File: config.mk
export PLATFORM = asap7
export DESIGN_NAME = icache_dm
export DESIGN_NICKNAME = d
export VERILOG_FILES = /design/src/rtl/icache_pkg.sv /design/src/rtl/icache_dm_array.sv /design/src/rtl/icache_dm.sv
export SDC_FILE = /design/constraint.sdc
export NUM_CORES = 2
export LEC_CHECK = 0
export BUFFER_PORTS_ARGS = -buffer_cell BUFx2_ASAP7_75t_R
export CAP_MARGIN = 20
export CORE_ASPECT_RATIO = 1.5
export CORE_MARGIN = 1
export CORE_UTILIZATION = 48
export CORNER = WC
export DETAILED_ROUTE_END_ITERATION = 10
export PLACE_DENSITY = 0.75
export SYNTH_ARGS = -nofsm -noshare
export SYNTH_HDL_FRONTEND = slang
export SYNTH_SLANG_ARGS = --single-unit
File: constraint.sdc
# times in ps, capacitances in fF
create_clock -name clk_i -period 980 [get_ports clk_i]
set_input_delay 196 -clock clk_i [delete_from_list [all_inputs] [get_ports clk_i]]
set_output_delay 196 -clock clk_i [all_outputs]
set_load 5 [all_outputs]
File: src/rtl/icache_pkg.sv
`default_nettype none
// ============================================================================
// Module      : icache_pkg
// Description : Shared FSM state type and address-field width helpers for the
//               direct-mapped instruction cache.
// Revision    : 1.0 - initial release
// ============================================================================
package icache_pkg;

    localparam int c_word_w     = 32;
    localparam int c_byte_off_w = 2;

    typedef enum logic [0:0] {
        IDLE   = 1'b0,
        REFILL = 1'b1
    } state_e;

    function automatic int offset_w(input int line_words);
        return $clog2(line_words);
    endfunction

    function automatic int index_w(input int num_lines);
        return $clog2(num_lines);
    endfunction

    function automatic int tag_w(input int addr_w, input int num_lines, input int line_words);
        return addr_w - index_w(num_lines) - offset_w(line_words) - c_byte_off_w;
    endfunction

endpackage
`default_nettype wire

File: src/rtl/icache_dm_array.sv
`default_nettype none
// ============================================================================
// Module      : icache_dm_array
// Description : Line storage: data words, tags and valid bits. Asynchronous
//               read, synchronous write, synchronous clear of all valid bits.
// Revision    : 1.0 - initial release
// ============================================================================
module icache_dm_array
    import icache_pkg::*;
#(
    parameter int NUM_LINES  = 16,
    parameter int LINE_WORDS = 4,
    parameter int TAG_W      = 26
) (
    input  logic                              clk_i,
    input  logic [index_w(NUM_LINES)-1:0]     rd_idx_i,
    input  logic [offset_w(LINE_WORDS)-1:0]   rd_off_i,
    output logic [c_word_w-1:0]               rd_data_o,
    output logic [TAG_W-1:0]                  rd_tag_o,
    output logic                              rd_valid_o,
    input  logic                              wr_en_i,
    input  logic [index_w(NUM_LINES)-1:0]     wr_idx_i,
    input  logic [offset_w(LINE_WORDS)-1:0]   wr_off_i,
    input  logic [c_word_w-1:0]               wr_data_i,
    input  logic                              tag_we_i,
    input  logic [TAG_W-1:0]                  wr_tag_i,
    input  logic                              set_valid_i,
    input  logic                              clr_valid_i
);

    logic [c_word_w-1:0]  data_q [NUM_LINES][LINE_WORDS];
    logic [TAG_W-1:0]     tag_q  [NUM_LINES];
    logic [NUM_LINES-1:0] valid_q;
    logic [NUM_LINES-1:0] valid_d;

    // Clear-all wins over a same-cycle set so a flush is never lost.
    always_comb begin
        valid_d = valid_q;
        if (set_valid_i) begin
            valid_d[wr_idx_i] = 1'b1;
        end
        if (clr_valid_i) begin
            valid_d = '0;
        end
    end

    always_ff @(posedge clk_i) begin
        valid_q <= valid_d;
    end

    always_ff @(posedge clk_i) begin
        if (wr_en_i) begin
            data_q[wr_idx_i][wr_off_i] <= wr_data_i;
        end
        if (tag_we_i) begin
            tag_q[wr_idx_i] <= wr_tag_i;
        end
    end

    assign rd_data_o  = data_q[rd_idx_i][rd_off_i];
    assign rd_tag_o   = tag_q[rd_idx_i];
    assign rd_valid_o = valid_q[rd_idx_i];

endmodule
`default_nettype wire

File: src/rtl/icache_dm.sv
`default_nettype none
// ============================================================================
// Module      : icache_dm
// Description : Direct-mapped instruction cache, zero-latency hit, word-by-word
//               line refill. Define ICACHE_DM_PERF_EN for hit/miss counters.
// Revision    : 1.0 - initial release
// ============================================================================
module icache_dm
    import icache_pkg::*;
#(
    parameter int ADDR_W     = 32,
    parameter int NUM_LINES  = 16,
    parameter int LINE_WORDS = 4
) (
    input  logic              clk_i,
    input  logic              rst_i,
    input  logic              cpu_req_i,
    input  logic [ADDR_W-1:0] cpu_addr_i,
    output logic [31:0]       inst_o,
    output logic              valid_o,
    output logic              stall_o,
    input  logic              flush_i,
    output logic              mem_req_o,
    output logic [ADDR_W-1:0] mem_addr_o,
    input  logic              mem_ack_i,
    input  logic [31:0]       mem_data_i,
    output logic [31:0]       hit_cnt_o,
    output logic [31:0]       miss_cnt_o
);

    localparam int c_off_w = offset_w(LINE_WORDS);
    localparam int c_idx_w = index_w(NUM_LINES);
    localparam int c_tag_w = tag_w(ADDR_W, NUM_LINES, LINE_WORDS);

    localparam logic [c_off_w-1:0] c_cnt_one  = c_off_w'(1);
    localparam logic [c_off_w-1:0] c_cnt_last = c_off_w'(LINE_WORDS - 1);

    state_e               state_q, state_d;
    logic [c_off_w-1:0]   cnt_q, cnt_d;
    logic [c_idx_w-1:0]   idx_q, idx_d;
    logic [c_tag_w-1:0]   tag_q, tag_d;
    logic                 pend_q, pend_d;

    logic [c_off_w-1:0]   w_req_off;
    logic [c_idx_w-1:0]   w_req_idx;
    logic [c_tag_w-1:0]   w_req_tag;
    logic                 w_unused_addr;
    logic [31:0]          w_rd_data;
    logic [c_tag_w-1:0]   w_rd_tag;
    logic                 w_rd_valid;
    logic                 w_hit;
    logic                 w_miss_start;
    logic                 w_ack;
    logic                 w_last;

    assign w_req_off     = cpu_addr_i[c_off_w+1:2];
    assign w_req_idx     = cpu_addr_i[c_off_w+2 +: c_idx_w];
    assign w_req_tag     = cpu_addr_i[ADDR_W-1 -: c_tag_w];
    assign w_unused_addr = ^cpu_addr_i[1:0];

    // A flush in the same cycle as a request forces a miss.
    assign w_hit = ~rst_i & (state_q == IDLE) & cpu_req_i & ~flush_i
                 & w_rd_valid & (w_rd_tag == w_req_tag);
    assign w_miss_start = ~rst_i & (state_q == IDLE) & cpu_req_i & ~w_hit;

    assign mem_req_o  = ~rst_i & (state_q == REFILL);
    assign mem_addr_o = {tag_q, idx_q, cnt_q, 2'b00};
    assign w_ack      = mem_req_o & mem_ack_i;
    assign w_last     = w_ack & (cnt_q == c_cnt_last);

    assign valid_o = w_hit;
    assign inst_o  = w_hit ? w_rd_data : 32'd0;
    assign stall_o = w_miss_start | mem_req_o;

    icache_dm_array #(
        .NUM_LINES  (NUM_LINES),
        .LINE_WORDS (LINE_WORDS),
        .TAG_W      (c_tag_w)
    ) u_array (
        .clk_i       (clk_i),
        .rd_idx_i    (w_req_idx),
        .rd_off_i    (w_req_off),
        .rd_data_o   (w_rd_data),
        .rd_tag_o    (w_rd_tag),
        .rd_valid_o  (w_rd_valid),
        .wr_en_i     (w_ack),
        .wr_idx_i    (idx_q),
        .wr_off_i    (cnt_q),
        .wr_data_i   (mem_data_i),
        .tag_we_i    (w_last),
        .wr_tag_i    (tag_q),
        .set_valid_i (w_last & ~pend_q & ~flush_i),
        .clr_valid_i (rst_i | flush_i)
    );

    always_comb begin
        state_d = state_q;
        cnt_d   = cnt_q;
        idx_d   = idx_q;
        tag_d   = tag_q;
        pend_d  = pend_q;
        case (state_q)
            IDLE: begin
                if (w_miss_start) begin
                    state_d = REFILL;
                    idx_d   = w_req_idx;
                    tag_d   = w_req_tag;
                    cnt_d   = '0;
                    pend_d  = 1'b0;
                end
            end
            REFILL: begin
                if (flush_i) begin
                    pend_d = 1'b1;
                end
                if (w_ack) begin
                    cnt_d = cnt_q + c_cnt_one;
                end
                if (w_last) begin
                    state_d = IDLE;
                    pend_d  = 1'b0;
                end
            end
            default: begin
                state_d = IDLE;
            end
        endcase
    end

    always_ff @(posedge clk_i) begin
        if (rst_i) begin
            state_q <= IDLE;
            cnt_q   <= '0;
            pend_q  <= 1'b0;
            idx_q   <= '0;
            tag_q   <= '0;
        end else begin
            state_q <= state_d;
            cnt_q   <= cnt_d;
            pend_q  <= pend_d;
            idx_q   <= idx_d;
            tag_q   <= tag_d;
        end
    end

`ifdef ICACHE_DM_PERF_EN
    logic [31:0] hit_cnt_q, hit_cnt_d;
    logic [31:0] miss_cnt_q, miss_cnt_d;

    always_comb begin
        hit_cnt_d  = hit_cnt_q;
        miss_cnt_d = miss_cnt_q;
        if (w_hit && (hit_cnt_q != 32'hFFFF_FFFF)) begin
            hit_cnt_d = hit_cnt_q + 32'd1;
        end
        if (w_miss_start && (miss_cnt_q != 32'hFFFF_FFFF)) begin
            miss_cnt_d = miss_cnt_q + 32'd1;
        end
    end

    always_ff @(posedge clk_i) begin
        if (rst_i) begin
            hit_cnt_q  <= '0;
            miss_cnt_q <= '0;
        end else begin
            hit_cnt_q  <= hit_cnt_d;
            miss_cnt_q <= miss_cnt_d;
        end
    end

    assign hit_cnt_o  = hit_cnt_q;
    assign miss_cnt_o = miss_cnt_q;
`else
    assign hit_cnt_o  = 32'd0;
    assign miss_cnt_o = 32'd0;
`endif

endmodule
`default_nettype wire

# After elaboration in Yosys (flattened, before gate mapping)

Memory sizes are Yosys's and may differ from the RTL's.
Cells that the tools add are included.

Bitwise logic cells: 21
Reductions and logical operators: 5
$add $sub $neg: 1
Mux-type cells: 24
Equal/unequal tests: 5
Magnitude comparators: 6

Operators with widths:

| cell                                                                                | count |
|---|---|
| 128-bit 2-to-1 mux                                                                  | 1 |
| 32-bit 2-to-1 mux                                                                   | 4 |
| 32-bit binary-select mux with 2-bit select                                          | 1 |
| 32-bit demux with 2-bit select                                                      | 1 |
| 24-bit equality test                                                                | 1 |
| 16-bit bitwise OR                                                                   | 1 |
| 1-bit AND                                                                           | 11 |
| 4-bit by 5-bit less-than comparator with 1-bit output, second input constant        | 2 |
| 1-bit 2-to-1 mux                                                                    | 10 |
| 3-bit greater-or-equal comparator, second input constant                            | 2 |
| 2-bit inverter with 3-bit output                                                    | 2 |
| 2-bit AND reduction                                                                 | 3 |
| 1-bit inverter                                                                      | 5 |
| 1-bit binary-select mux with 4-bit select                                           | 1 |
| 1-bit demux with 4-bit select                                                       | 1 |
| 4-bit by 1-bit greater-or-equal comparator with 1-bit output, second input constant | 1 |
| 2-bit 2-to-1 mux                                                                    | 2 |
| 1-bit case mux with 2 select lines                                                  | 2 |
| 2-bit case mux with 2 select lines                                                  | 1 |
| 3-bit by 1-bit less-than comparator with 1-bit output, second input constant        | 1 |
| 3-bit by 2-bit != test with 1-bit output, second input constant                     | 1 |
| 2-bit by 1-bit adder with 2-bit output, second input constant                       | 1 |
| 2-bit equality test, second input constant                                          | 1 |
| 1-bit logical AND                                                                   | 2 |
| 3 further kinds                                                                     | 4 |

Output and inout port bits: 131
Bits of input ports: 69
Memories: 2
Word-level logic and storage cells: 70
Bits in writable memories: 2432
Register bits: 48

Memories:

| memory         | words | bits a word | read ports | clocked after memory_dff | wr ports | RTL line              | source |
|---|---|---|---|---|---|---|---|
| u_array.data_q | 16    | 128         | 1          | 0                        | 1        | icache_dm_array.sv:31 | `logic [c_word_w-1:0] data_q [NUM_LINES][LINE_WORDS];` |
| u_array.tag_q  | 16    | 24          | 1          | 0                        | 1        | icache_dm_array.sv:32 | `logic [TAG_W-1:0] tag_q [NUM_LINES];` |

# Logic depth before layout (Yosys ltp)

Word-level depth: 10
Mapped depth: 16
Depth with buffers taken out: 10

# Modules after synthesis

A second synthesis with hierarchy kept.

Cells, all modules: 13089
Area, all modules: 1655.457 sq um

By module, submodules not included:

| module          | area each (sq um) | times used | seq. area each (sq um) | cells an instance |
|---|---|---|---|---|
| icache_dm_array | 1621.004          | 1          | 713.837                | 12751 |
| icache_dm       | 34.453            | 1          | 9.331                  | 338 |

# Worst setup path after synthesis

OpenSTA, ideal clock, no wires.

Path kind: in2out
Start point: in cpu_addr_i[4]
End point: out inst_o[24]
Stages: 12
Buffers on the path: 5
Slack: -4.1 ps
Data required time: 784.0 ps
Arrival time: 788.1 ps
Cells stage by stage: BUFx6f > BUFx2 > BUFx3 > OA211x2 > OR5x1 > AO33x2 > AOI221x1 > AND4x1 > AND3x2 > BUFx3 > BUFx6f > AND3x1

Word-level cells in the longest chain between the ends: 5
Elaborated cells on any way between the ends: 11
Those cells by class: 1 x eq/ne; 6 x mux; 2 x bitwise; 2 x memory

Ends and longest elaborated chain:

| element                                                                    | RTL line        | source |
|---|---|---|
| from (decl)                                                                | icache_dm.sv:18 | `input logic [ADDR_W-1:0] cpu_addr_i,` |
| parallel branches: the longest is 3 deep, another holds memory 16 x 24 bit | n/a             |  |
| 1-bit AND (*)                                                              | icache_dm.sv:63 | `& w_rd_valid & (w_rd_tag == w_req_tag);` |
| via valid_o                                                                | icache_dm.sv:20 | `output logic valid_o,` |
| 32-bit 2-to-1 mux (*)                                                      | icache_dm.sv:72 | `assign inst_o = w_hit ? w_rd_data : 32'd0;` |
| to (decl)                                                                  | icache_dm.sv:19 | `output logic [31:0] inst_o,` |

Mark *: on every way through the listed nets, which the timed path passes. The select of a mux whose other input is x is not followed.

# Worst setup path after layout

Start point: in cpu_addr_i[6]
End point: out inst_o[1]

Word-level cells in the longest chain between the ends: 5
Elaborated cells on any way between the ends: 11
Those cells by class: 1 x eq/ne; 6 x mux; 2 x bitwise; 2 x memory

Ends and longest elaborated chain:

| element                                                                           | RTL line |
|---|---|
| memory 16 x 128 bit or 1-bit binary-select mux with 4-bit select (tied branches)  | n/a |
| 32-bit binary-select mux with 2-bit select or 1-bit 2-to-1 mux (tied branches)    | icache_dm_array.sv:60, icache_dm_array.sv:62 |
| 32-bit 2-to-1 mux (not written as such) or 1-bit AND (tied branches) (2 in a row) | icache_dm_array.sv:60, icache_dm.sv:63 |
| 32-bit 2-to-1 mux (*)                                                             | icache_dm.sv:72 |

Mark *: on every way between the ends. The rest lies on a longest branch, timed or not. The select of a mux whose other input is x is not followed.

==> results.sh <==
export IMPL_status="finished with violations"
export IMPL_violations="max-slew violations, negative setup slack"
export IMPL_synth_ff_type="DFFHQNx1"
export IMPL_cp_data_required_time_ps=784
export IMPL_cp_start_kind="input pin"
export IMPL_syn_inst=13584
export IMPL_first_pass_iters=5
export IMPL_grt_overflow_total=0
export IMPL_dieArea_um2=3760
export IMPL_ys_types=39
export IMPL_place_congestion=0.587
export IMPL_first_global_vias=100881
export IMPL_cpPeakStageDelay_ps=87
export IMPL_finalMaxSlewViolations=26
export IMPL_grt_usage_pct=12.4
export IMPL_ctsHoldBuffers=0
export IMPL_cts_htree_levels=3
export IMPL_p_int_mw=4.09
export IMPL_cts_root_buf="BUFx16f"
export IMPL_start_util_pct=48.2
export IMPL_post_route_period_util_pct=107
export IMPL_drtIter0Drc=2621
export IMPL_power_leakage_nw=23400
export IMPL_syn_area_per_cell_um2=0.124
export IMPL_final_common_cell="AO21x1"
export IMPL_regToRegSetupSlack_ps=218
export IMPL_portBuffers=131
export IMPL_diodes=0
export IMPL_cp_startpoint="cpu_addr_i[6]"
export IMPL_arrival_ps=848
export IMPL_synth_area_leaders="DFFHQNx1 (43%), AO21x1 (18%), NOR2x1 (10%)"
export IMPL_nFillCells=16858
export IMPL_hold_path_cell_count=1
export IMPL_seq_area_um2=723
export IMPL_ctsLongestPathBuffers=3
export IMPL_drt_antenna_violating_nets=0
export IMPL_p_clk_share_pct=38.2
export IMPL_die_w_um=50.4
export IMPL_reg2reg_to="u_array.data_q[8][3]$_DFFE_PP_"
export IMPL_power_mw=5.32
export IMPL_hp_class="reg2reg"
export IMPL_maxCapViolations=0
export IMPL_clk_pin_slew_worst_paths_ps=23
export IMPL_drive_gt1_share_pct=22.7
export IMPL_crit_chain="BUFx12f -> AND2x4 -> BUFx12f -> OA211x2 -> OR5x1 -> AO33x2 -> AOI221x1 -> AND4x1 -> AND3x4 -> BUFx2 -> BUFx12f -> OA211x2 -> BUFx6f"
export IMPL_tightestPinTransition_ps=341
export IMPL_final_net_count=13048
export IMPL_whs_ps=79.6
export IMPL_power_frac_seq_pct=50.1
export IMPL_async_reset_ff_share_pct=0
export IMPL_worst_slack_ps=-64.0
export IMPL_vdd_ir_drop_worst_uv=2400
export IMPL_synth_top_area_share_pct=42.8
export IMPL_grt_pass1_wl_mm=58.9
export IMPL_numCtsBuffers=118
export IMPL_synth_largest_area_cell="DFFHQNx1"
export IMPL_p_sw_share_pct=22.8
export IMPL_finalWirelength_mm=40.4
export IMPL_timing_rr_start="idx_q[3]$_SDFFE_PP0P_"
export IMPL_layout_common_cells="AO21x1 (3378), DFFHQNx1 (2480), NOR2x1 (1939), NAND2x1 (926), AND2x2 (817)"
export IMPL_vias=115985
export IMPL_num_rows=268
export IMPL_path_class="in2out"
export IMPL_synth_area_um2=1690
export IMPL_switchingPower_mw=1.21
export IMPL_crit_top_cell="BUFx12f"
export IMPL_min_delay_start="u_array.tag_q[10][7]$_DFFE_PP_"
export IMPL_slew_headroom_pct=-6.44
export IMPL_min_period_ps=1044
export IMPL_synth_seq_cells=2480
export IMPL_grt_max_degree=70
export IMPL_numClockSinks=2480
export IMPL_r2r_cells=8
export IMPL_crit_fanout=8
export IMPL_hold_viol=0
export IMPL_routedWlPerCell_um=2.93
export IMPL_drc_errors=0
export IMPL_yosysWarningCount=1
export IMPL_power_density_nw_per_um2=3050
export IMPL_vias_per_cell=8.43
export IMPL_cp_endpoint="inst_o[1]"
export IMPL_seq_area_frac_synth_pct=42.8
export IMPL_ios=200
export IMPL_max_freq_ghz=0.958
export IMPL_power_frac_comb_pct=11.7
export IMPL_dp_final_hpwl_mm=24.6
export IMPL_die_h_um=74.6
export IMPL_endpoint_kind="output port"
export IMPL_insertion_delay_ps=159
export IMPL_area_growth_pct=3.50
export IMPL_cts_tree="done"
export IMPL_slowest_stage="OR5x1"
export IMPL_finClkSkew_ps=22.3
export IMPL_multiInputGateArea_um2=833
export IMPL_finalSetupViolations=33
export IMPL_grt_setup_unrepaired="yes"
export IMPL_core_area_um2=3500
cells by family after synthesis:
group / count (synthesis) / share of synthesized area (%)
DFF: 2480 / 42.8
and+or+nand+nor: 4276 / 22.2
xor gates and xnor gates: 14 / 0.133
other: 1 / 0.00259
AOI/OAI and AO/OA: 4774 / 26.9
buffers and inverters: 2039 / 7.91
cells in the mapped netlist, types with 101 or more instances:
master and count:
INVx1 580, OA211x2 633, AND3x1 252, DFFHQNx1 2480, AND2x2 819, AO21x1 3378, NOR2x1 1940, OAI21x1 101
BUFx2 1381, OA21x2 513, NAND2x1 928, OR3x1 225
routing by layer:
metal / global-route usage (%) / vias to the layer above / routed length, µm / part of all wire [%]
M1: - / 43645 / - / -
M7: 0 / - / 0 / 0
M4: 2.07 / 495 / 4540 / 11
M6: 0 / 0 / 5 / 0.012
M2: 27.8 / 64769 / 13900 / 34
M5: 1.73 / 2 / 769 / 1.9
M3: 28.0 / 7074 / 21200 / 52
area by class of cell:
type | instances | area share (%)
flip-flops and latches | 2480 | 41.4
well taps | 671 | 1.12
clock inverters | 39 | 0.285
multi-input cells | 9064 | 47.7
tie cells | 66 | 0.165
repair buffers | 667 | 4.12
inverters | 582 | 1.48
clock buffers | 183 | 3.77
worst max-delay path: cells and delay by family:
family / cells / cell delay [ps]
buffers and inverters: 5 / 154
AO/OA/AOI/OAI: 4 / 226
AND/OR/NAND/NOR: 4 / 246
worst min path at each step:
| stage | end | slack, ps |
|---|---|---|
| CTS | cnt_q[0]$_SDFFE_PP0P_ | 57 |
| detailed placement | u_array.tag_q[10][7]$_DFFE_PP_ | 78 |
| finish | u_array.tag_q[10][7]$_DFFE_PP_ | 80 |
| global placement | u_array.tag_q[10][7]$_DFFE_PP_ | 78 |
| global route | cnt_q[0]$_SDFFE_PP0P_ | 73 |
| floorplan | u_array.tag_q[0][22]$_DFFE_PP_ | 74 |
power by group through the flow:
stage	logic (mW)	clock network [mW]	registers [mW]
after global routing	0.650	2.10	2.67
after CTS	0.615	2.04	2.67
after global placement	0.602	0	2.74
final	0.624	2.03	2.67
after detailed placement	0.605	0	2.75
after floorplan	0.546	0	2.74
stage by stage:
| step | std cells | cell area [µm²] | worst slack [ps] | util (%) | TNS (ps) |
|---|---|---|---|---|---|
| floorplan | 13649 | 1690 | -4.11 | - | -8.21 |
| global placement | 13499 | 1660 | -132 | 47.5 | -3650 |
| detailed placement | 13499 | 1660 | -133 | 47.5 | -3673 |
| CTS | 13742 | 1740 | -58.5 | 49.8 | -1389 |
| global route | 13752 | 1750 | -64.4 | 49.9 | -1540 |
| finish | 13752 | 1750 | -64.0 | 49.9 | -1447 |
flip-flops by register name, summed over array words and instances (netlist names):
signal and count:
u_array.data_q 2048, u_array.tag_q 384, tag_q 24, u_array.valid_q 16, idx_q 4, cnt_q 2, pend_q 1, state_q 1
timing repair:
item                                    in CTS  in global routing
endpoints found under the setup margin      34                 34
cloned                                      10                  5
gates resized for setup                    210                 88
pin swaps                                   20                 15
setup buffers                               11                  8
(Power assumes the default switching activity.)
